[config.mk]
export PLATFORM = ihp-sg13g2
export DESIGN_NAME = if_fetch_stage
export DESIGN_NICKNAME = d
export VERILOG_FILES = /design/src/rtl/if_fetch_stage.sv
export SDC_FILE = /design/constraint.sdc
export NUM_CORES = 1
export LEC_CHECK = 0
export BUFFER_PORTS_ARGS = -buffer_cell sg13g2_buf_4
export CAP_MARGIN = 20
export CORE_ASPECT_RATIO = 0.8
export CORE_MARGIN = 24
export CORE_UTILIZATION = 40
export CTS_CLUSTER_DIAMETER = 40
export DETAILED_ROUTE_END_ITERATION = 12
export GPL_TIMING_DRIVEN = 0
export PLACE_DENSITY = 0.67
export SLEW_MARGIN = 20
export SYNTH_ARGS = -nofsm -noshare
export SYNTH_HDL_FRONTEND = slang
export SYNTH_SLANG_ARGS = --single-unit
[constraint.sdc]
create_clock -name clk -period 1.5 [get_ports clk]
set_input_delay 0.3 -clock clk [delete_from_list [all_inputs] [get_ports clk]]
set_output_delay 0.3 -clock clk [all_outputs]
set_load 0.02 [all_outputs]
[src/rtl/if_fetch_stage.sv]
// Instruction-fetch stage and IF/ID pipeline register for the RV32I core.
// Owns the PC, talks req/ack to imem, buffers stalled responses, flushes on branch.
module if_fetch_stage #(
   parameter int          XLEN      = 32,
   parameter logic [31:0] RESET_PC  = 32'h0000_0000,
   parameter logic [31:0] NOP_INSTR = 32'h0000_0013
) (
   input  logic            clk,
   input  logic            rst_n,
   input  logic            pc_write,
   input  logic            if_idWrite,
   input  logic            branch_taken,
   input  logic [XLEN-1:0] branch_target,
   output logic            imem_req,
   output logic [XLEN-1:0] imem_addr,
   input  logic            imem_ack,
   input  logic [XLEN-1:0] imem_rdata,
   output logic [31:0]     if_id_instr,
   output logic [XLEN-1:0] if_id_pc,
   output logic            if_id_valid
);

   typedef enum logic [1:0] {
      IDLE = 2'd0,
      REQ  = 2'd1,
      HOLD = 2'd2
   } state_t;

   state_t          state;
   logic [XLEN-1:0] fetch_pc;
   logic [XLEN-1:0] req_addr;
   logic [31:0]     hold_instr;
   logic [XLEN-1:0] hold_pc;
   logic            kill;
   logic [XLEN-1:0] req_next;
   logic [XLEN-1:0] hold_next;

   assign imem_req  = (state == REQ);
   assign imem_addr = req_addr;
   assign req_next  = req_addr + XLEN'(4);
   assign hold_next = hold_pc + XLEN'(4);

   // Fetch FSM, PC bookkeeping and IF/ID register, all advanced on one edge
   always_ff @(posedge clk or negedge rst_n) begin
      if (!rst_n) begin
         state       <= IDLE;
         fetch_pc    <= XLEN'(RESET_PC);
         req_addr    <= XLEN'(RESET_PC);
         hold_instr  <= NOP_INSTR;
         hold_pc     <= '0;
         kill        <= 1'b0;
         if_id_instr <= NOP_INSTR;
         if_id_pc    <= '0;
         if_id_valid <= 1'b0;
      end else begin
         unique case (state)
            IDLE: begin
               state <= REQ;
               if (branch_taken) begin
                  fetch_pc    <= branch_target;
                  req_addr    <= branch_target;
                  if_id_instr <= NOP_INSTR;
                  if_id_pc    <= '0;
                  if_id_valid <= 1'b0;
               end else begin
                  req_addr <= fetch_pc;
               end
            end
            REQ: begin
               if (branch_taken) begin
                  if_id_instr <= NOP_INSTR;
                  if_id_pc    <= '0;
                  if_id_valid <= 1'b0;
                  fetch_pc    <= branch_target;
                  if (imem_ack) begin
                     kill     <= 1'b0;
                     req_addr <= branch_target;
                  end else begin
                     kill <= 1'b1;
                  end
               end else if (imem_ack) begin
                  if (kill) begin
                     kill     <= 1'b0;
                     req_addr <= fetch_pc;
                  end else if (if_idWrite) begin
                     if_id_instr <= imem_rdata[31:0];
                     if_id_pc    <= req_addr;
                     if_id_valid <= 1'b1;
                     if (pc_write) begin
                        fetch_pc <= req_next;
                        req_addr <= req_next;
                     end
                  end else begin
                     hold_instr <= imem_rdata[31:0];
                     hold_pc    <= req_addr;
                     state      <= HOLD;
                  end
               end else if (if_idWrite) begin
                  if_id_instr <= NOP_INSTR;
                  if_id_valid <= 1'b0;
               end
            end
            HOLD: begin
               if (branch_taken) begin
                  if_id_instr <= NOP_INSTR;
                  if_id_pc    <= '0;
                  if_id_valid <= 1'b0;
                  fetch_pc    <= branch_target;
                  req_addr    <= branch_target;
                  state       <= REQ;
               end else if (if_idWrite) begin
                  if_id_instr <= hold_instr;
                  if_id_pc    <= hold_pc;
                  if_id_valid <= 1'b1;
                  fetch_pc    <= hold_next;
                  req_addr    <= hold_next;
                  state       <= REQ;
               end
            end
            default: state <= IDLE;
         endcase
      end
   end

endmodule

Word level (Yosys, flattened, before mapping):

Cells that the tools add are included.

* multiplexer cells: 49
* bitwise gates (word level): 3
* add/subtract/negate cells: 2
* reductions and logical operators: 11
* equality and inequality tests: 16

Operators by type and width (count)
* $mux 32: 27
* $pmux 32 s3: 4
* $add 32x3->32 const B: 2
* $reduce_and 6->1: 3
* $reduce_and 5->1: 3
* $mux 2: 6
* $ne 3x3->1 const B: 4
* $ne 4x3->1 const B: 3
* $mux 1: 10
* $ne 2x2->1 const B: 4
* $pmux 2 s3: 1
* $ne 4x4->1 const B: 1
* $reduce_and 4->1: 1
* $ne 3x2->1 const B: 1
* $not 1->1: 3
* $pmux 1 s3: 1
* $reduce_bool 3->1: 1
* $eq 2x1->1 const B: 1
* $eq 2x2->1 const B: 1
* $logic_not 2->1: 1
* $ne 2x1->1 const B: 1
* $reduce_and 2->1: 1
* $reduce_bool 2->1: 1

* input bits: 70
* output and inout port bits: 98
* register bits: 196
* logic and storage cells: 90

Longest topological paths before layout:

Gate-level depths: netlist of run 1.

* word-level depth: 7
* depth in mapped cells: 10
* gate-level depth less buffers: 7

Worst setup path after synthesis of run 1:

Ideal clock, no wire load.

* kind: reg-to-reg
* start point: register req_addr[2], in the netlist imem_addr[2]
* end point: register fetch_pc[29]
* slack: 0.051 ns
* arrival time: 1.327 ns
* clock period less this slack: 1.449 ns
* stages on the path, launching flop included: 10
* path buffers: 3
* data required time: 1.378 ns
* path through: dfrbpq_1 buf_2 and4_1 buf_4 nand4_1 buf_4 nor4_2 xor2_1 a221oi_1 o21ai_1

* longest elaborated chain between the ends: 7

Ends and longest elaborated chain
* from (decl): RTL line 31 `logic [XLEN-1:0] req_addr;`
* from (signal assigned): RTL line 48 `req_addr <= XLEN'(RESET_PC);`
* from (signal assigned): RTL line 61 `req_addr <= branch_target;`
* from (signal assigned): RTL line 66 `req_addr <= fetch_pc;`
* $add 32x3->32: RTL line 40 `assign req_next = req_addr + XLEN'(4);`
* $mux 32: RTL line 89 `if (pc_write) begin`
* $mux 32: RTL line 85 `end else if (if_idWrite) begin`
* $mux 32: RTL line 82 `if (kill) begin`
* $mux 32: RTL line 81 `end else if (imem_ack) begin`
* $mux 32: RTL line 70 `if (branch_taken) begin`
* $pmux 32 s3: RTL line 56 `unique case (state)`
* to (signal assigned): RTL line 60 `fetch_pc <= branch_target;`
* to (signal assigned): RTL line 74 `fetch_pc <= branch_target;`
* to (signal assigned): RTL line 90 `fetch_pc <= req_next;`
* to (decl): RTL line 30 `logic [XLEN-1:0] fetch_pc;`

No other way between the ends. The select of a mux whose other input is x is not followed.
A chain may end at the register's enable or synchronous reset.

Final worst setup path of run 1:

* start point: register req_addr[16], in the netlist imem_addr[16]
* end point: register req_addr[29], in the netlist imem_addr[29]

* longest elaborated chain between the ends: 7

Ends and longest elaborated chain (RTL line)
* $add 32x3->32: 40
* $mux 32: 89
* $mux 32: 85
* $mux 32: 82
* $mux 32: 81
* $mux 32: 70
* $pmux 32 s3: 56

No other way between the ends. The select of a mux whose other input is x is not followed.

==> results of run 1 <==
## cell type report
class                           instances  area [sq um]
Timing Repair Buffer                  400          5173
Fill cell                            2615         21820
Inverter                               64         362.9
Multi-Input combinational cell        863          9157
Sequential cell                       196          9654
Clock buffer                           49          1504
Clock inverter                          4         21.77
Buffer                                111          1462
## path summary, 6_finish.rpt
path | startpoint | endpoint | slack, ns | cells after the start
min in group asynchronous | rst_n | imem_addr[9] | 0.51 | 3
max | imem_addr[16] | imem_addr[29] | -0.11 | 9
max reg2reg | imem_addr[16] | imem_addr[29] | -0.11 | 9
max in group asynchronous | rst_n | hold_instr[0] | 0.18 | 6
min reg2reg | if_id_instr[22] | if_id_instr[22] | 0.28 | 2
min | imem_rdata[0] | hold_instr[0] | 0.08 | 2
## cell usage after synthesis, types with 3 or more instances
library cell	count
a21o_1	11
a21oi_1	107
a221oi_1	25
a22oi_1	98
and2_1	13
and3_1	6
and4_1	5
buf_1	74
buf_2	42
buf_4	14
buf_8	4
dfrbpq_1	196
inv_1	63
mux2_1	56
nand2_1	113
nand2b_1	10
nand3_1	38
nand3b_1	4
nand4_1	23
nor2_1	87
nor2b_1	10
nor3_1	33
nor3_2	3
nor4_1	21
nor4_2	6
o21ai_1	135
or2_1	4
or3_1	4
or4_1	3
xnor2_1	32
xor2_1	12
## worst max-delay path, delay by kind of cell, from the launching register on
family / cells / cell delay, ns
flip-flops: 1 / 0.21
buffers and inverters: 3 / 0.37
AO/OA/AOI/OAI: 1 / 0.08
AND/OR/NAND/NOR: 5 / 0.83
## through the flow
step	TNS [ns]	power [mW]	area (sq um)	hold WS (ns)	util (%)
floorplan	0	12.78	20070	0.2631	-
global placement	-100.93	14.84	22450	0.2735	45.66
detailed placement	-119.41	15.16	23320	0.2791	47.43
CTS	-0.1005	20.61	26770	0.06363	54.46
global route	-1.036	21.53	27340	0.06486	55.61
finish	-0.2294	20.81	27340	0.08344	55.61
## layout by cell type, fill, tap and decap left out, types with 25 or more instances in the layout
| cell | instances |
|---|---|
| a221oi_1 | 25 |
| xnor2_1 | 32 |
| buf_1 | 171 |
| nor2_1 | 81 |
| mux2_1 | 55 |
| a21oi_1 | 104 |
| nand3_1 | 38 |
| dfrbpq_2 | 29 |
| buf_4 | 219 |
| dfrbpq_1 | 167 |
| inv_1 | 64 |
| o21ai_1 | 135 |
| buf_2 | 50 |
| a22oi_1 | 98 |
| buf_8 | 100 |
| nand2_1 | 107 |
## sequential cells by signal (all words and copies together), names as in the netlist
| signal | cells |
|---|---|
| if_id_valid | 1 |
| hold_instr | 32 |
| state | 2 |
| hold_pc | 32 |
| if_id_pc | 32 |
| kill | 1 |
| if_id_instr | 32 |
| imem_addr | 32 |
| fetch_pc | 32 |
## per-layer routing
metal | GRT usage [%] | wire length (um) | vias to the layer above
Metal4 | 0.9507 | 6185 | 49
Metal5 | 0.3188 | 721 | -
Metal1 | - | - | 5491
Metal3 | 20.36 | 32510 | 860
Metal2 | 25.72 | 28870 | 5657
## logic make-up (layout without fill, tap and decap cells)
family | Yosys count | after routing | share of synthesized area [%]
AO/OA/AOI/OAI | 376 | 376 | 18.75
AND/OR/NAND/NOR | 387 | 387 | 17.11
buffers and inverters | 199 | 628 | 8.031
flip-flops | 196 | 196 | 47.86
XOR/XNOR | 44 | 44 | 3.184
multiplexers | 56 | 56 | 5.065
## power breakdown
group          internal, mW  switching, mW  total, mW
Clock                  3.18           1.70       4.88
Sequential             9.28          0.874       10.2
Combinational          2.64           3.13       5.77
Total                  15.1           5.71       20.8
## repair_timing
action / in CTS / in global routing
setup buffers: 62 / 60
endpoints found under the hold margin: 0 / 0
gates resized for setup: 296 / 74
endpoints found under the setup margin: 196 / 177
pin swaps: 41 / 52
==> impl_results.md, run 1 <==
* Run status: complete, but fails checks
* Failing checks: max-fanout violations, negative setup slack
* CTS buffer count at 49
* Cell area after synthesis at 0.02007 sq mm
* Synth area leaders: dfrbpq_1 (48%), o21ai_1 (6.1%), a22oi_1 (5.3%), mux2_1 (5.1%), a21oi_1 (4.8%)
* CP Cell Sequence: nand4_1 > nand3b_1 > buf_8 > buf_8 > nor4_2 > buf_2 > nor2b_1 > o21ai_1 > nand3_1
* Die X at 298.4 um
* Relative slew slack at 87.20%
* Vias post-DR at 12060
* PD cells at 761.1 mW/mm^2
* Worst EP required at 1.75 ns
* Slew @ Worst Pin at 0.3209 ns
* Fin crit share at 107.6%
* Max incr delay on CP at 0.23 ns
* Drt wl/cell at 40.48 um
* Synth Register Bits at 196
* Worst VDD drop at 0.01405 V
* Max-fanout violation count at 1
* Max Slew Vio Count at 0
* Via/cell ratio at 7.147
* IO buf count at 164
* Setup-failing EPs final at 6
* Core ar. at 0.04916 sq mm
* Post-synth top flop: dfrbpq_1
* Min cycle time layout at 1.614 ns
* Clock Path Buffers at 3
* Top-area cell type share of the netlist area at 47.86%
* Clock transition at the registers of the reported paths at 0.03 ns
* Placement Setup Slack at -1.035 ns
* Yosys cell types at 37
* Initial antenna violation count at 0
* Post-Route WL at 68280 um
* Io pins at 168
* CP max stage cell: nor4_2
* Routability cong. at 0.5181
* Register area share after synthesis at 47.86%
* Share of layout cells above drive strength 1 at 28.57%
* Achievable Freq at 619.7 MHz
* Total GRT Usage at 11.70%
* Worst skew pair latency at 0.38 ns
* H-tree level count at 5
* CTS tree: done
* CP Class: reg2reg
* CP Max Fanout at 5
* Min-Delay Path Class: in2reg
* Critical Path End Type: flip-flop
* Synth warn at 1
* Worst setup margin at -0.1137 ns
* Final hold violation count at 0
* Clk root buf: buf_8
* # Taps at 0
* Max Cap Viol at 0
* Std-Cell Rows at 52
* Nets at 1755
* Layout area overhead at 36.23%
* Post-DP HPWL at 52070 um
* Vias in the first global route at 11710
* Clk_skew at 0.01183 ns
* Biggest area consumer among synthesized cells: dfrbpq_1
* DRT iter0 DRCs at 996
* Pin count of the biggest net entering global routing at 17
* Inst Count DP at 1542
* Sink Count at 196
* Die height at 248.3 um
* Startpoint Class: flip-flop
* TritonRoute pass-1 iters at 5
* Leak at 1597 nW
* Diode count at 0
* Global route total overflow at 0
* Cell mode on critical path: buf_8
* Cells after synthesis at 1258
* Post-synth net total at 1328
* DIE AREA at 0.07410 sq mm
* Number of remaining DRC errors at 0
* Mean post-synth cell area at 15.95 sq um
* Final non-filler cell total at 1687
* RSZ-0062 raised after global routing: true
* Starting Density at 40.82%
* Antenna Nets Post-Route at 0
* Hold buffers post-CTS at 0
* Global-route wire length before repair at 96290 um
* Critical path arrival at 1.87 ns
Power figures use the tool's default switching activity.
==> run 2, diff against run 1 <==
- CORE_UTILIZATION: 40 -> 58
- PLACE_DENSITY: 0.67 -> 0.87
- clock period: 1.5 -> 1.7 ns (I/O delays scaled with it)
==> impl_results.md, run 2 (synthesis results as in run 1) <==
* Critical Path End Type: flip-flop
* Drt wl/cell at 40.72 um (+0.59%)
* Clock Path Buffers at 3 (unchanged)
* Io pins at 168 (unchanged)
* Layout area overhead at 29.20%
* Global route total overflow at 0 (unchanged)
* Clock transition at the registers of the reported paths at 0.03 ns (about the same)
* Die X at 256.0 um (-14%)
* Core ar. at 0.03378 sq mm (-31%)
* Sink Count at 196 (unchanged)
* Global-route wire length before repair at 92750 um (-3.7%)
* Max Slew Vio Count at 0 (unchanged)
* Run status: complete, but fails checks
* Setup-failing EPs final at 7 (+1)
* CP Max Fanout at 8 (+3)
* Initial antenna violation count at 0 (unchanged)
* Final non-filler cell total at 1622 (-3.9%)
* Share of layout cells above drive strength 1 at 24.85% (-3.7 points)
* Number of remaining DRC errors at 0 (unchanged)
* Failing checks: max-fanout violations, negative setup slack
* TritonRoute pass-1 iters at 6 (+1)
* Leak at 738.3 nW (-54%)
* CTS buffer count at 49 (unchanged)
* Post-Route WL at 66040 um (-3.3%)
* GR Util Metal2 at 33.41% (+7.7 points)
* Post-DP HPWL at 48650 um (-6.6%)
* Via/cell ratio at 7.665 (+7.3%)
* Clk_skew at 0.01016 ns (-0.001669 ns)
* Min-Delay Path Class: in2reg
* Critical path arrival at 2.00 ns (+0.13 ns)
* CTS tree: done
* Starting Density at 59.40% (+19 points)
* Antenna Nets Post-Route at 0 (unchanged)
* H-tree level count at 5 (unchanged)
* Min cycle time layout at 1.774 ns
* CP Class: in2reg
* R2R Setup Slk at -0.03 ns (+0.08 ns)
* Hold buffers post-CTS at 0 (unchanged)
* Slew @ Worst Pin at 0.3282 ns (+0.007309 ns)
* Routability cong. at 0.5696 (+9.9%)
* # Taps at 0 (unchanged)
* Metal4 Track Usage GR at 2.222% (+1.3 points)
* Cell mode on critical path: buf_1
* Area occupied by multi-input gates at 0.008965 sq mm (-2.1%)
* Max incr delay on CP at 0.22 ns (about the same)
* GR Util Metal3 at 24.57% (+4.2 points)
* Pin count of the biggest net entering global routing at 17 (unchanged)
* DRT iter0 DRCs at 1674 (+68%)
* Final hold violation count at 0 (unchanged)
* Commonest non-fill, non-tap cell in the layout: buf_4
* Achievable Freq at 563.6 MHz
* Nets at 1690 (-3.7%)
* Commonest cells after routing, fill and taps aside: buf_4 (209), dfrbpq_1 (193), o21ai_1 (135)
* Relative slew slack at 86.91% (-0.29 points)
* Max Cap Viol at 0 (unchanged)
* Std-Cell Rows at 43 (-17%)
* Startpoint Class: input pin
* Worst Path Buf+Inv at 7 (+4)
* Diode count at 0 (unchanged)
* Inst Count DP at 1541 (-0.065%)
* Clk root buf: buf_8
* Total GRT Usage at 15.19% (+3.5 points)
* Worst setup margin at -0.07443 ns (+0.03924 ns)
* Worst path top cell family by delay: buffers and inverters
* Hold Slack at 0.1266 ns (+0.04312 ns)
* Sequential Area at 0.009607 sq mm (-0.49%)
* Filler Cells Inserted at 1290 (-51%)
* IO buf count at 164 (unchanged)
* PD cells at 697.3 mW/mm^2 (-8.4%)
* Vias post-DR at 12430 (+3.1%)
* Worst skew pair latency at 0.38 ns (about the same)
* DIE AREA at 0.05487 sq mm (-26%)
* Fin crit share at 104.4%
* Vias in the first global route at 11670 (-0.34%)
* CP max stage cell: buf_2
* Worst EP required at 1.92 ns (+0.17 ns)
* Worst VDD drop at 0.02718 V (+93%)
* CP Cell Sequence: buf_1 > buf_1 > buf_2 > buf_1 > buf_2 > buf_1 > buf_2 > a22oi_1 > nand2_1 > a21oi_1 > o21ai_1
* Max-fanout violation count at 1 (unchanged)
* Tot Pwr at 18.08 mW (-13%)
* Placement Setup Slack at -0.8882 ns (+0.1467 ns)
* GRT busiest layer: Metal2
* Die height at 214.4 um (-14%)
[run 2: cell type report]
class	count	share of cell area, %
clock inverters	4	0.08399
plain buffers	126	5.221
flip-flops and latches	196	37.06
inverters	64	1.393
clock buffers	49	5.802
repair buffers	320	15.86
multi-input cells	863	34.58
[run 2: final timing paths]
check                                start               to  cells after the start
setup / recovery              branch_taken    imem_addr[25]                     11
hold / removal               imem_rdata[0]    hold_instr[0]                      2
setup reg to reg                  state[1]    imem_addr[13]                     10
hold reg to reg            if_id_instr[25]  if_id_instr[25]                      2
max in group asynchronous            rst_n     if_id_pc[27]                      5
min in group asynchronous            rst_n  if_id_instr[23]                      3
[run 2: layer usage]
metal / wire length (um) / vias to the layer above
Metal5: 2730 / -
Metal1: - / 5354
Metal2: 26760 / 5681
Metal4: 7953 / 228
Metal3: 28600 / 1170
[run 2: through the flow]
stage               instance area [sq um]  utilization, %   TNS, ns
floorplan                           20070               -         0
global placement                    22450           66.44    -26.85
detailed placement                  23310           69.00    -75.51
CTS                                 25310           74.92  -0.01221
global route                        25920           76.74   -0.9172
finish                              25920           76.74   -0.1656
[run 2: power breakdown]
part	switching, mW	internal, mW
Clock	1.48	2.80
Sequential	0.755	8.14
Combinational	2.76	2.14
[run 2: timing repair]
| item | 4_1_cts | 5_1_grt |
|---|---|---|
| gates resized for setup | 102 | 87 |
| setup buffers | 9 | 28 |
| endpoints found under the hold margin | 0 | 0 |
| endpoints found under the setup margin | 186 | 169 |
| pin swaps | 11 | 18 |
==> run 3, diff against run 2 <==
==> constraint.sdc (replaced) <==
create_clock -name clk -period 1.7 [get_ports clk]
set_input_delay 0 -clock clk [delete_from_list [all_inputs] [get_ports clk]]
set_output_delay 0 -clock clk [all_outputs]
set_load 0.02 [all_outputs]
==> impl_results.md, run 3 (synthesis results as in run 1) <==
* Run status: complete, but fails checks
* Failing checks: max-fanout violations, negative setup slack
* Starting Density at 59.40% (unchanged)
* CTS tree: done
* Routability cong. at 0.5696 (unchanged)
* Clock transition at the registers of the reported paths at 0.03 ns (about the same)
* Number of remaining DRC errors at 0 (unchanged)
* DRT iter0 DRCs at 1899 (+13%)
* Inst Count DP at 1541 (unchanged)
* Clock Path Buffers at 3 (unchanged)
* Post-DP HPWL at 48650 um (unchanged)
* Final non-filler cell total at 1689 (+4.1%)
* Vias in the first global route at 12050 (+3.2%)
* Gate power share at 27.8% (+0.7 points)
* Setup-failing EPs final at 92 (+85)
* Critical path arrival at 2.09 ns (+0.09 ns)
* Clock power share at 23.6% (about the same)
* TritonRoute pass-1 iters at 5 (-1)
* Die X at 256.0 um (unchanged)
* Worst Path Buf+Inv at 7 (unchanged)
* Max Cap Viol at 0 (unchanged)
* IO buf count at 164 (unchanged)
* Worst setup margin at -0.1409 ns (-0.06647 ns)
* Core ar. at 0.03378 sq mm (unchanged)
* Final core utilization at 79.63% (+2.9 points)
* H-tree level count at 5 (unchanged)
* Worst skew pair latency at 0.39 ns (about the same)
* Global-route wire length before repair at 95770 um (+3.3%)
* Commonest cells after routing, fill and taps aside: buf_4 (211), dfrbpq_1 (193), buf_1 (139)
* Sequential Area at 0.009607 sq mm (unchanged)
* CTS buffer count at 49 (unchanged)
* Achievable Freq at 543.2 MHz (-3.6%)
* Commonest non-fill, non-tap cell in the layout: buf_4
* Fin crit share at 108.3% (+3.9 points)
* Placement Setup Slack at -0.8882 ns (unchanged)
* Min cycle time layout at 1.841 ns (+0.06647 ns)
* Max-fanout violation count at 1 (unchanged)
* Min-Delay Path Class: in2reg
* Clk root buf: buf_8
* Int Power at 13.15 mW (+0.53%)
* Via/cell ratio at 7.792 (+1.6%)
* Initial antenna violation count at 0 (unchanged)
* Worst EP required at 1.95 ns (+0.03 ns)
* Diode count at 0 (unchanged)
* Worst path top cell family by delay: buffers and inverters
* Pin count of the biggest net entering global routing at 17 (unchanged)
* CP Class: reg2reg
* Worst VDD drop at 0.02709 V (-0.31%)
* # Taps at 0 (unchanged)
* Sequential power share at 48.6% (-0.6 points)
* Global route total overflow at 0 (unchanged)
* Nets at 1757 (+4.0%)
* RSZ-0062 raised after global routing: true
* Leak at 709.1 nW (-4.0%)
* Die height at 214.4 um (unchanged)
* Placed Area at 0.02331 sq mm (unchanged)
* Drt wl/cell at 41.60 um (+2.2%)
* Post-Route WL at 70270 um (+6.4%)
* DIE AREA at 0.05487 sq mm (unchanged)
* Vias post-DR at 13160 (+5.8%)
* Area occupied by multi-input gates at 0.008981 sq mm (+0.18%)
* CP Max Fanout at 8 (unchanged)
* PD cells at 680.2 mW/mm^2 (-2.4%)
* Net Sw Frac at 28.12% (+0.50 points)
* Sink Count at 196 (unchanged)
* Max Slew Vio Count at 0 (unchanged)
* Filler Cells Inserted at 1173 (-9.1%)
* CP Cell Sequence: buf_2 > buf_2 > inv_2 > nor2_1 > nand2_1 > nand2_1 > buf_4 > buf_4 > buf_2 > buf_4 > a21oi_1
* Final Instance Area at 0.02690 sq mm (+3.8%)
* Net Switching at 5.145 mW (+3.0%)
* Critical Path End Type: flip-flop
* Clk_skew at 0.01091 ns (+0.0007513 ns)
* Final hold violation count at 0 (unchanged)
* CP max stage cell: dfrbpq_2
* Startpoint Class: flip-flop
* Layout area overhead at 34.06%
* Share of layout cells above drive strength 1 at 23.74% (-1.1 points)
* Total GRT Usage at 15.69% (+0.50 points)
* Relative slew slack at 86.44% (-0.48 points)
* Antenna Nets Post-Route at 0 (unchanged)
* Std-Cell Rows at 43 (unchanged)
* Io pins at 168 (unchanged)
* Slew @ Worst Pin at 0.3401 ns (+0.01196 ns)
* Max incr delay on CP at 0.23 ns (about the same)
run 3: cell types whose count changed in the layout (fill, tap and decap cells not counted), sizes merged:
cell | before | now
dlygate4sd3 | 0 | 62
buf | 495 | 500
run 3: worst min-delay path, stage by stage:
cell	delay, ns
buf_4	0.07
a22oi_1	0.07
nand3_1	0.08
a21oi_1	0.05
o21ai_1	0.09
run 3: path summary, 6_finish.rpt:
kind,start,endpoint,slack (ns),depth (start not counted)
min reg2reg,if_id_instr[25],if_id_instr[25],0.28,2
max,state[0],fetch_pc[9],-0.14,11
min,branch_target[21],fetch_pc[21],0.04,5
min in group asynchronous,rst_n,if_id_instr[23],0.29,3
max in group asynchronous,rst_n,if_id_instr[22],0.82,5
max reg2reg,state[0],fetch_pc[9],-0.14,11
run 3: power by group through the flow:
stage	Clock [mW]	Sequential [mW]	Combinational, mW
after floorplan	0	8.94	2.33
after global placement	0	8.77	4.20
after detailed placement	0	8.82	4.49
after CTS	4.24	8.78	4.72
after global routing	4.46	8.98	5.34
final	4.32	8.90	5.09
run 3: routing by layer:
layer	vias up	global-route usage (%)	wire [um]
Metal3	1521	24.85	29370
Metal1	5486	-	-
Metal5	-	1.537	2953
Metal2	5897	35.04	27550
Metal4	256	2.535	10390
run 3: what timing repair did:
action,in CTS,in global routing
pin swaps,11,16
hold endpoints to repair,115,0
endpoints found under the setup margin,186,172
gates resized for setup,100,76
setup buffers,9,31
hold buffers,62,0
run 3: final cells by class:
cell class | instances | area share (%)
Sequential cell | 196 | 35.71
Multi-Input combinational cell | 863 | 33.39
Timing Repair Buffer | 385 | 18.79
Clock buffer | 49 | 5.592
Buffer | 128 | 5.106
Inverter | 64 | 1.329
Clock inverter | 4 | 0.08094
run 3: through the flow:
| step | power (mW) | hold WS (ns) | setup TNS [ns] |
|---|---|---|---|
| floorplan | 11.28 | 0.08128 | 0 |
| global placement | 12.97 | 0.1600 | -0.8717 |
| detailed placement | 13.31 | 0.1645 | -67.96 |
| CTS | 17.74 | 0.003354 | -0.01203 |
| global route | 18.78 | 0.02882 | -3.886 |
| finish | 18.30 | 0.03993 | -3.882 |
